==> src/rtl/alu_share_arb.sv <==
// alu_share_arb: round-robin sharing of one add/compare ALU slice between
//   requester 0 (execute) and requester 1 (AGU/LSU). Each requester has a
//   valid/ready request channel and a one-entry registered response slot.
// Ports: req_* per-requester requests (packed, requester 0 in low bits),
//   rsp_* per-requester response slots, alu_* drive to / results from the
//   shared slice.
// Latency: result visible in the slot one cycle after acceptance.
// Backpressure: a requester whose slot is full and not draining is skipped
//   without blocking the other requester.
module alu_share_arb #(
  parameter int XLEN = 32
) (
  input  logic              clk,
  input  logic              rst,
  input  logic [1:0]        req_valid,
  output logic [1:0]        req_ready,
  input  logic [1:0]        req_op,
  input  logic [2*XLEN-1:0] req_a,
  input  logic [2*XLEN-1:0] req_b,
  input  logic [5:0]        req_lsx,
  output logic [1:0]        rsp_valid,
  output logic [2*XLEN-1:0] rsp_data,
  input  logic [1:0]        rsp_ready,
  output logic [XLEN-1:0]   alu_a,
  output logic [XLEN-1:0]   alu_b,
  output logic [2:0]        alu_lsx,
  input  logic [XLEN-1:0]   alu_add_o,
  input  logic              alu_cmp_o
);

  logic [1:0]        elig;
  logic [1:0]        grant;
  logic              sel_op;
  logic [XLEN-1:0]   result;
  logic              ptr_q, ptr_d;
  logic [1:0]        rsp_valid_q, rsp_valid_d;
  logic [2*XLEN-1:0] rsp_data_q, rsp_data_d;

  // A full slot can take a new result only in the cycle it is being drained.
  assign elig = req_valid & (~rsp_valid_q | rsp_ready);

  // Pointer only matters on a tie; otherwise the lone eligible requester wins.
  always_comb begin
    grant = elig;
    if (elig == 2'b11) begin
      grant = ptr_q ? 2'b10 : 2'b01;
    end
  end

  assign req_ready = grant;

  // Slice operands come only from the granted requester; idle drives zero.
  always_comb begin
    alu_a   = '0;
    alu_b   = '0;
    alu_lsx = '0;
    sel_op  = 1'b0;
    if (grant[0]) begin
      alu_a   = req_a[XLEN-1:0];
      alu_b   = req_b[XLEN-1:0];
      alu_lsx = req_lsx[2:0];
      sel_op  = req_op[0];
    end else if (grant[1]) begin
      alu_a   = req_a[2*XLEN-1:XLEN];
      alu_b   = req_b[2*XLEN-1:XLEN];
      alu_lsx = req_lsx[5:3];
      sel_op  = req_op[1];
    end
  end

  assign result = sel_op ? {{(XLEN-1){1'b0}}, alu_cmp_o} : alu_add_o;

  // Acceptance refills the slot even when it is draining the same cycle;
  // a drain without refill clears valid but keeps the old data.
  always_comb begin
    ptr_d       = ptr_q;
    rsp_valid_d = rsp_valid_q;
    rsp_data_d  = rsp_data_q;
    if (grant[0]) begin
      ptr_d                   = 1'b1;
      rsp_valid_d[0]          = 1'b1;
      rsp_data_d[XLEN-1:0]    = result;
    end else if (rsp_ready[0]) begin
      rsp_valid_d[0]          = 1'b0;
    end
    if (grant[1]) begin
      ptr_d                   = 1'b0;
      rsp_valid_d[1]          = 1'b1;
      rsp_data_d[2*XLEN-1:XLEN] = result;
    end else if (rsp_ready[1]) begin
      rsp_valid_d[1]          = 1'b0;
    end
  end

  always_ff @(posedge clk) begin
    if (rst) begin
      ptr_q       <= 1'b0;
      rsp_valid_q <= '0;
      rsp_data_q  <= '0;
    end else begin
      ptr_q       <= ptr_d;
      rsp_valid_q <= rsp_valid_d;
      rsp_data_q  <= rsp_data_d;
    end
  end

  assign rsp_valid = rsp_valid_q;
  assign rsp_data  = rsp_data_q;

endmodule

==> config.mk <==
export PLATFORM = asap7
export DESIGN_NAME = alu_share_arb
export DESIGN_NICKNAME = d
export VERILOG_FILES = /design/src/rtl/alu_share_arb.sv
export SDC_FILE = /design/constraint.sdc
export NUM_CORES = 1
export LEC_CHECK = 0
export BUFFER_PORTS_ARGS = -buffer_cell BUFx2_ASAP7_75t_R
export CORE_MARGIN = 1.5
export CORE_UTILIZATION = 46
export CORNER = WC
export CTS_CLUSTER_DIAMETER = 30
export DETAILED_ROUTE_END_ITERATION = 10
export PLACE_DENSITY_LB_ADDON = 0.12
export SLEW_MARGIN = 20
export SYNTH_ARGS = -nofsm -noshare
export SYNTH_HDL_FRONTEND = slang
export SYNTH_SLANG_ARGS = --single-unit
==> constraint.sdc <==
# times in ps, capacitances in fF
create_clock -name clk -period 1020 [get_ports clk]
set_input_delay 153 -clock clk [delete_from_list [all_inputs] [get_ports clk]]
set_output_delay 153 -clock clk [all_outputs]
set_load 10 [all_outputs]
==> impl_metrics.py, run 1 <==
metrics = {
    "global_route": {
        "grt_pass1_vias": 4797,
        "grt_pass1_wl_mm": 2.81,
        "grt-ovfl-total": 0,
        "grt_max_degree": 69,
        "grt_usage": 0.115,
    },
    "clock_network": {
        "numCtsBuffers": 9,
        "clock_latency_ps": 89,
        "cts_sinks": 67,
        "cts_setup_buffers": 0,
        "cts_root_buffer": "BUFx4",
        "post_cts_resized": 0,
        "cts_tree": "built",
        "htree_num_levels": 3,
        "holdBufCountCts": 0,
        "clk_path_buf_depth": 2,
        "clkTransAtPathRegs_ps": 34,
    },
    "die": {
        "die_h_um": 13.8,
        "dieWidth_um": 13.8,
        "rows": 39,
        "io-pin-count": 310,
        "start_util": 0.473,
        "fp.dieArea_um2": 191,
        "coreArea_um2": 114,
    },
    "detailed_routing": {
        "dr.pass1.iters": 4,
        "wl_m3_um": 772,
        "wl_per_cell_um": 2.38,
        "wirelength_mm": 1.89,
        "top_layer": "M5",
        "ant_nets": 0,
        "routed_via_density": 6.53,
        "m4_length_um": 335,
        "drtIter0Drc": 67,
        "post-route-drc-count": 0,
        "wl_m2_um": 611,
        "dr_total_vias": 5192,
    },
    "synthesis": {
        "synth.yosys.seq_area_share": 0.363,
        "synthesis.nets": 599,
        "synth.distinct_cells": 20,
        "netlist_area_um2": 53.8,
        "ys_ff_latch": 67,
        "avgSynthCellArea_um2": 0.127,
        "syn_inst": 424,
        "yosys_warnings": 1,
    },
    "cells_and_area": {
        "area_delta_synth_final_pct": 45.4,
        "final_common_cell": "BUFx2",
        "drive_above_1_share": 0.508,
        "fin_nets": 887,
        "mostFrequentLayoutCells": "312 x BUFx2, 69 x INVx1, 67 x DFFHQNx1, 62 x NAND2x1, 48 x AO22x1",
        "num_antenna_cells": 0,
        "nFillCells": 628,
    },
    "pwr": {
        "cellLeakagePower_nw": 933,
        "power_density_mw_per_mm2": 2440,
        "total_power_uw": 191,
        "ir_worst_vdd_mv": 1.25,
    },
    "timing": {
        "slew_viol_final": 0,
        "clock_skew_ps": 5.26,
        "grt_setup_unrepaired": "no",
        "relSlewSlack": 0.264,
        "finalSetupTns_ps": 0,
        "hold_violations": 0,
        "min_period_ps": 773,
        "setup_viol": 0,
        "fmax_mhz": 1290,
        "post-route-period-util": 0.757,
        "worst_pin_slew_ps": 236,
    },
    "worst_setup_path": {
        "cp.required_ps": 867,
        "cp_max_fo": 68,
        "worst-r2r-cell-count": 5,
        "start_kind": "register",
        "critPathCaptureType": "primary output",
        "critical_path_class": "register to primary output",
        "crit_arrival_ps": 620,
    },
    "placement": {
        "place.gp.congestion": 0.638,
        "dp_hpwl_mm": 1.59,
        "portBuffers": 309,
    },
    "hold_path": {
        "hp-class": "input port to register",
        "min_path_cells": 3,
    },
    "job": {
        "cap_violations": 0,
    },
    "outcome": {
        "status": "finished, final reports clean",
    },
}
[state kept, by name, indices dropped and copies added (netlist names)]
register	flops
ptr_q	1
rsp_data	64
rsp_valid	2
[cell type report]
class	instances	area, um2	share of cell area
Clock inverter	2	0.175	0.00224
Inverter	71	3.15	0.0402
Timing Repair Buffer	317	23.6	0.301
Sequential cell	67	19.5	0.250
Tap cell	78	2.27	0.0291
Multi-Input combinational cell	246	27.9	0.357
Clock buffer	14	1.63	0.0209
[logic make-up (layout without fill, tap and decap cells)]
kind of cell / after synthesis / after routing / synth area share
AO/OA/AOI/OAI: 142 / 142 / 0.347
buffers and inverters: 111 / 404 / 0.118
AND/OR/NAND/NOR: 104 / 104 / 0.172
flip-flops: 67 / 67 / 0.363
[power breakdown]
part | switching [mW] | internal (mW) | total, mW
combinational | 0.0558 | 0.0242 | 0.0807
clock | 0.0215 | 0.0231 | 0.0446
sequential | 0.000964 | 0.0648 | 0.0660
[per-stage QoR]
| step | setup slack (ps) | area, um2 | std cells | hold slack (ps) | utilization |
|---|---|---|---|---|---|
| 2_1_floorplan | 378 | 53.8 | 424 | 110 | - |
| 3_3_place_gp | 286 | 75.8 | 775 | 96.0 | 0.666 |
| 3_5_place_dp | 279 | 76.5 | 779 | 96.8 | 0.672 |
| 4_1_cts | 252 | 78.3 | 795 | 93.9 | 0.688 |
| 5_1_grt | 222 | 78.3 | 795 | 91.8 | 0.688 |
| 6_report | 247 | 78.3 | 795 | 95.7 | 0.688 |
[worst paths after layout]
check,startpoint,endpoint,slack (ps)
worst max-delay path,ptr_q,alu_b[14],247
worst max register to register,ptr_q,rsp_data[62],497
worst min register to register,rsp_data[11],rsp_data[11],97
worst min-delay path,alu_add_o[8],rsp_data[8],96
[synthesized netlist by cell type]
master	count	area [um2]
NOR2x1	35	3.06
OA211x2	5	0.583
AOI22x1	31	4.52
OR3x1	1	0.0875
INVx3	1	0.0729
OAI21x1	2	0.233
AO22x1	48	6.30
BUFx3	3	0.262
BUFx2	33	2.41
AOI21x1	34	3.97
OA21x2	3	0.306
AO22x2	19	2.77
BUFx4f	1	0.117
OR2x2	2	0.175
INVx1	70	3.06
NOR3x1	2	0.321
BUFx6f	3	0.437
OR4x1	2	0.204
DFFHQNx1	67	19.5
NAND2x1	62	5.42
[worst max-delay path, cell delays in order (launching register included)]
cell,delay (ps)
DFFHQNx1,101
OA211x2,87
OR2x2,81
INVx3,108
AO22x1,70
BUFx2,66
[metal layers]
metal  track usage  vias to the layer above
M4          0.0798                      171
M1               -                     1992
M5          0.0610                        0
M6               0                        0
M2           0.230                     2556
M7               0                        -
M3           0.201                      473
(Power assumes the default switching activity.)
==> inputs of run 2 (changes only) <==
Settings changed: CORE_UTILIZATION 46 to 43.
Clock period 1020 ps to 725 ps, I/O delays scaled along.
==> impl_metrics.py, run 2 (synthesized netlist as in run 1, its figures left out) <==
metrics = {
    "detailed_routing": {
        "wl_m2_um": 560,
        "dr.pass1.iters": 4,
        "post-route-drc-count": 0,
        "routed_via_density": 6.47,
        "top_layer": "M5",
        "wirelength_mm": 1.87,
        "ant_nets": 0,
        "dr_total_vias": 5172,
        "drtIter0Drc": 112,
        "wl_per_cell_um": 2.33,
        "wl_m3_um": 811,
        "m4_length_um": 335,
    },
    "global_route": {
        "grt_pass1_wl_mm": 2.67,
        "grt_usage": 0.107,
        "grt-ovfl-total": 0,
        "grt_pass1_vias": 4776,
        "grt_max_degree": 69,
    },
    "cells_and_area": {
        "nFillCells": 677,
        "drive_above_1_share": 0.508,
        "largest_register_ffs": 64,
        "final_common_cell": "BUFx2",
        "fin_util": 0.643,
        "fin_nets": 888,
        "fin_cells": 800,
        "multi_input_area_um2": 27.9,
        "final_area_um2": 79.6,
        "regArea_um2": 19.5,
        "area_delta_synth_final_pct": 47.8,
        "mostFrequentLayoutCells": "310 x BUFx2, 69 x INVx1, 67 x DFFHQNx1, 62 x NAND2x1, 48 x AO22x1",
        "num_antenna_cells": 0,
    },
    "placement": {
        "dp_hpwl_mm": 1.53,
        "dp_slack_ps": 87.5,
        "postPlaceCellArea_um2": 76.5,
        "dp_cells": 782,
        "portBuffers": 309,
        "place.gp.congestion": 0.582,
    },
    "pwr": {
        "p_comb_frac": 0.391,
        "pwr-share-clk": 0.289,
        "p_sw_uw": 111,
        "total_power_uw": 290,
        "ir_worst_vdd_mv": 2.17,
        "p_int_uw": 179,
        "cellLeakagePower_nw": 962,
        "power_frac_seq": 0.319,
        "p_sw_frac": 0.381,
        "power_density_mw_per_mm2": 3650,
    },
    "hold_path": {
        "hp-class": "input port to register",
    },
    "timing": {
        "post-route-period-util": 0.954,
        "hold_violations": 0,
        "setup_viol": 0,
        "clock_skew_ps": 4.86,
        "timing.hold.ws_ps": 50.4,
        "worst_pin_slew_ps": 232,
        "min_period_ps": 692,
        "finalSetupTns_ps": 0,
        "relSlewSlack": 0.274,
        "grt_setup_unrepaired": "no",
        "setup_ws_ps": 33.3,
        "slew_viol_final": 0,
        "fmax_mhz": 1450,
    },
    "clock_network": {
        "holdBufCountCts": 0,
        "cts_sinks": 67,
        "clk_path_buf_depth": 2,
        "cts_tree": "built",
        "numCtsBuffers": 9,
        "htree_num_levels": 3,
        "clock_latency_ps": 89,
        "cts_root_buffer": "BUFx4",
        "clkTransAtPathRegs_ps": 34,
    },
    "worst_setup_path": {
        "cp_max_fo": 68,
        "critical_path_class": "register to primary output",
        "crit_arrival_ps": 583,
        "critPathCaptureType": "primary output",
        "cp.required_ps": 616,
        "start_kind": "register",
    },
    "job": {
        "cap_violations": 0,
    },
    "die": {
        "coreArea_um2": 124,
        "die_h_um": 14.2,
        "fp.dieArea_um2": 201,
        "io-pin-count": 310,
        "dieWidth_um": 14.2,
        "start_util": 0.435,
        "rows": 41,
    },
    "outcome": {
        "status": "finished, final reports clean",
    },
}
==> run 2: changes by cell type in the layout (fill, tap and decap cells not counted) <==
cell	delta
BUFx2	-2
BUFx16f	+1
BUFx24	+2
BUFx6f	-1
INVx4	+1
BUFx3	+2
BUFx12f	+1
INVx3	-2
INVx5	-1
==> run 2: power by group through the flow <==
stage / logic, mW / registers, mW / clock network (mW)
2_1_floorplan: 0.0834 / 0.0959 / 0
3_3_place_gp: 0.112 / 0.0960 / 0
3_5_place_dp: 0.113 / 0.0961 / 0
4_1_cts: 0.114 / 0.0927 / 0.0847
5_1_grt: 0.117 / 0.0928 / 0.0874
6_report: 0.114 / 0.0927 / 0.0839
==> run 2: final cells by class <==
cell class,count,area share
clock buffers,16,0.0315
well taps,82,0.0300
flip-flops and latches,67,0.246
repair buffers,318,0.302
inverters,71,0.0398
multi-input cells,246,0.351
==> run 2: path summary, 6_finish.rpt <==
kind | cells past startpoint | slack, ps | start | end
min | 3 | 50 | alu_add_o[17] | rsp_data[17]
max reg2reg | 5 | 222 | rsp_valid[1] | rsp_data[32]
max | 5 | 33 | ptr_q | alu_a[8]
min reg2reg | 3 | 97 | rsp_data[30] | rsp_data[30]
==> run 2: layer usage <==
layer  global-route usage  up-vias
M7                      0        -
M3                  0.206      460
M2                  0.203     2549
M4                 0.0708      169
M5                 0.0515        0
M1                      -     1994
M6                      0        0
==> run 2: worst max-delay path, stage by stage, from the launching register on <==
cell and delay (ps):
DFFHQNx1 103, OA211x2 88, OR2x2 82, INVx4 92
AO22x1 58, BUFx2 61
==> run 2: repair_timing <==
action                                  in CTS  in global routing
gates resized for setup                      0                  1
endpoints found under the setup margin       0                 67
hold endpoints to repair                     0                  0
setup buffers                                0                  0
==> inputs of run 3 (changes only) <==
Settings changed: CORE_UTILIZATION 43 to 40, CTS_BUF_LIST set to BUFx8_ASAP7_75t_R.
Clock period 725 ps to 660 ps, I/O delays scaled along.
==> impl_metrics.py, run 3 (synthesized netlist as in run 1, its figures left out) <==
metrics = {
    "global_route": {
        "grt-ovfl-total": 0,
        "grt_pass1_wl_mm": 2.84,
        "grt_usage": 0.107,
        "grt_max_degree": 69,
        "grt_pass1_vias": 4972,
    },
    "pwr": {
        "pwr-share-clk": 0.271,
        "p_sw_uw": 123,
        "power_density_mw_per_mm2": 3930,
        "p_sw_frac": 0.394,
        "ir_worst_vdd_mv": 1.46,
        "cellLeakagePower_nw": 950,
        "p_int_uw": 188,
        "p_comb_frac": 0.401,
        "power_frac_seq": 0.328,
    },
    "cells_and_area": {
        "largest_register_ffs": 64,
        "regArea_um2": 19.5,
        "area_delta_synth_final_pct": 47.4,
        "fin_nets": 889,
        "num_antenna_cells": 0,
        "mostFrequentLayoutCells": "311 x BUFx2, 70 x INVx1, 67 x DFFHQNx1, 62 x NAND2x1, 48 x AO22x1",
        "nFillCells": 694,
        "multi_input_area_um2": 27.9,
        "final_common_cell": "BUFx2",
        "drive_above_1_share": 0.508,
    },
    "die": {
        "coreArea_um2": 131,
        "start_util": 0.411,
        "dieWidth_um": 14.6,
        "rows": 42,
        "die_h_um": 14.6,
        "fp.dieArea_um2": 213,
        "io-pin-count": 310,
    },
    "timing": {
        "grt_setup_unrepaired": "no",
        "fmax_mhz": 1590,
        "setup_viol": 0,
        "relSlewSlack": 0.259,
        "worst_pin_slew_ps": 237,
        "slew_viol_final": 0,
        "timing.hold.ws_ps": 59.2,
        "post-route-period-util": 0.955,
        "clock_skew_ps": 2.85,
        "finalSetupTns_ps": 0,
        "hold_violations": 0,
        "min_period_ps": 630,
    },
    "detailed_routing": {
        "drtIter0Drc": 144,
        "routed_via_density": 6.61,
        "ant_nets": 0,
        "dr_total_vias": 5306,
        "dr.pass1.iters": 5,
        "wirelength_mm": 1.95,
        "wl_per_cell_um": 2.43,
        "post-route-drc-count": 0,
    },
    "clock_network": {
        "holdBufCountCts": 0,
        "clkTransAtPathRegs_ps": 23,
        "htree_num_levels": 3,
        "cts_sinks": 67,
        "cts_tree": "built",
        "clock_latency_ps": 74,
        "cts_setup_buffers": 0,
        "numCtsBuffers": 9,
        "clk_path_buf_depth": 2,
        "post_cts_resized": 0,
        "cts_root_buffer": "BUFx8",
    },
    "worst_setup_path": {
        "critical_path_class": "register to primary output",
        "cp_max_fo": 68,
        "critPathCaptureType": "primary output",
        "cp.required_ps": 561,
        "start_kind": "register",
        "crit_arrival_ps": 531,
    },
    "outcome": {
        "status": "finished, final reports clean",
    },
    "placement": {
        "portBuffers": 309,
        "dp_hpwl_mm": 1.59,
        "place.gp.congestion": 0.707,
    },
    "hold_path": {
        "hp-class": "input port to register",
    },
    "job": {
        "cap_violations": 0,
    },
}
[run 3: cell count changes in the layout (fill, tap and decap cells not counted)]
cell and change:
BUFx2 +1, BUFx4 -9, BUFx8 +12, BUFx5 +1, BUFx4f -2, INVx4 +1
INVx3 +2, BUFx24 -2, INVx1 +1, BUFx10 -4
[run 3: per-layer routing]
layer | up-vias | global-route usage | wire length, um
M1 | 1996 | - | -
M2 | 2576 | 0.202 | 609
M3 | 528 | 0.178 | 761
M4 | 200 | 0.0869 | 375
M5 | 6 | 0.0680 | 201
M6 | 0 | 0 | 0
M7 | - | 0 | 0
[run 3: worst paths after layout]
check / startpoint / to / slack [ps] / cells after the start
worst min register to register: rsp_data[9] / rsp_data[9] / 97 / 3
worst max-delay path: ptr_q / alu_b[31] / 30 / 5
worst min-delay path: alu_add_o[18] / rsp_data[18] / 59 / 3
worst max register to register: rsp_valid[1] / rsp_data[8] / 202 / 5
[run 3: power groups by stage]
stage,clock [mW],sequential (mW),combinational [mW]
3_3_place_gp,0,0.105,0.124
3_5_place_dp,0,0.106,0.125
4_1_cts,0.0859,0.102,0.125
6_report,0.0847,0.102,0.125
5_1_grt,0.0889,0.103,0.129
2_1_floorplan,0,0.105,0.0916
[run 3: worst max-delay path: stages (launching register included)]
cell      delay [ps]
DFFHQNx1          98
OA211x2           87
OR2x2             49
INVx3             83
AO22x1            60
BUFx2             62
[run 3: metrics by stage]
stage | utilization | cell area (um2) | setup slack, ps | instances | total power, mW
after floorplan | - | 53.8 | 121 | 424 | 0.197
after global placement | 0.583 | 76.4 | 111 | 785 | 0.230
after detailed placement | 0.583 | 76.4 | 105 | 785 | 0.230
after CTS | 0.601 | 78.8 | 38.9 | 801 | 0.313
after global routing | 0.606 | 79.4 | 11.0 | 803 | 0.320
final | 0.606 | 79.4 | 29.6 | 803 | 0.312
[run 3: cell type report]
class,instances,share of cell area
inverters,71,0.0397
clock buffers,12,0.0265
flip-flops and latches,67,0.246
clock inverters,4,0.00367
well taps,84,0.0309
multi-input cells,246,0.352
repair buffers,319,0.301
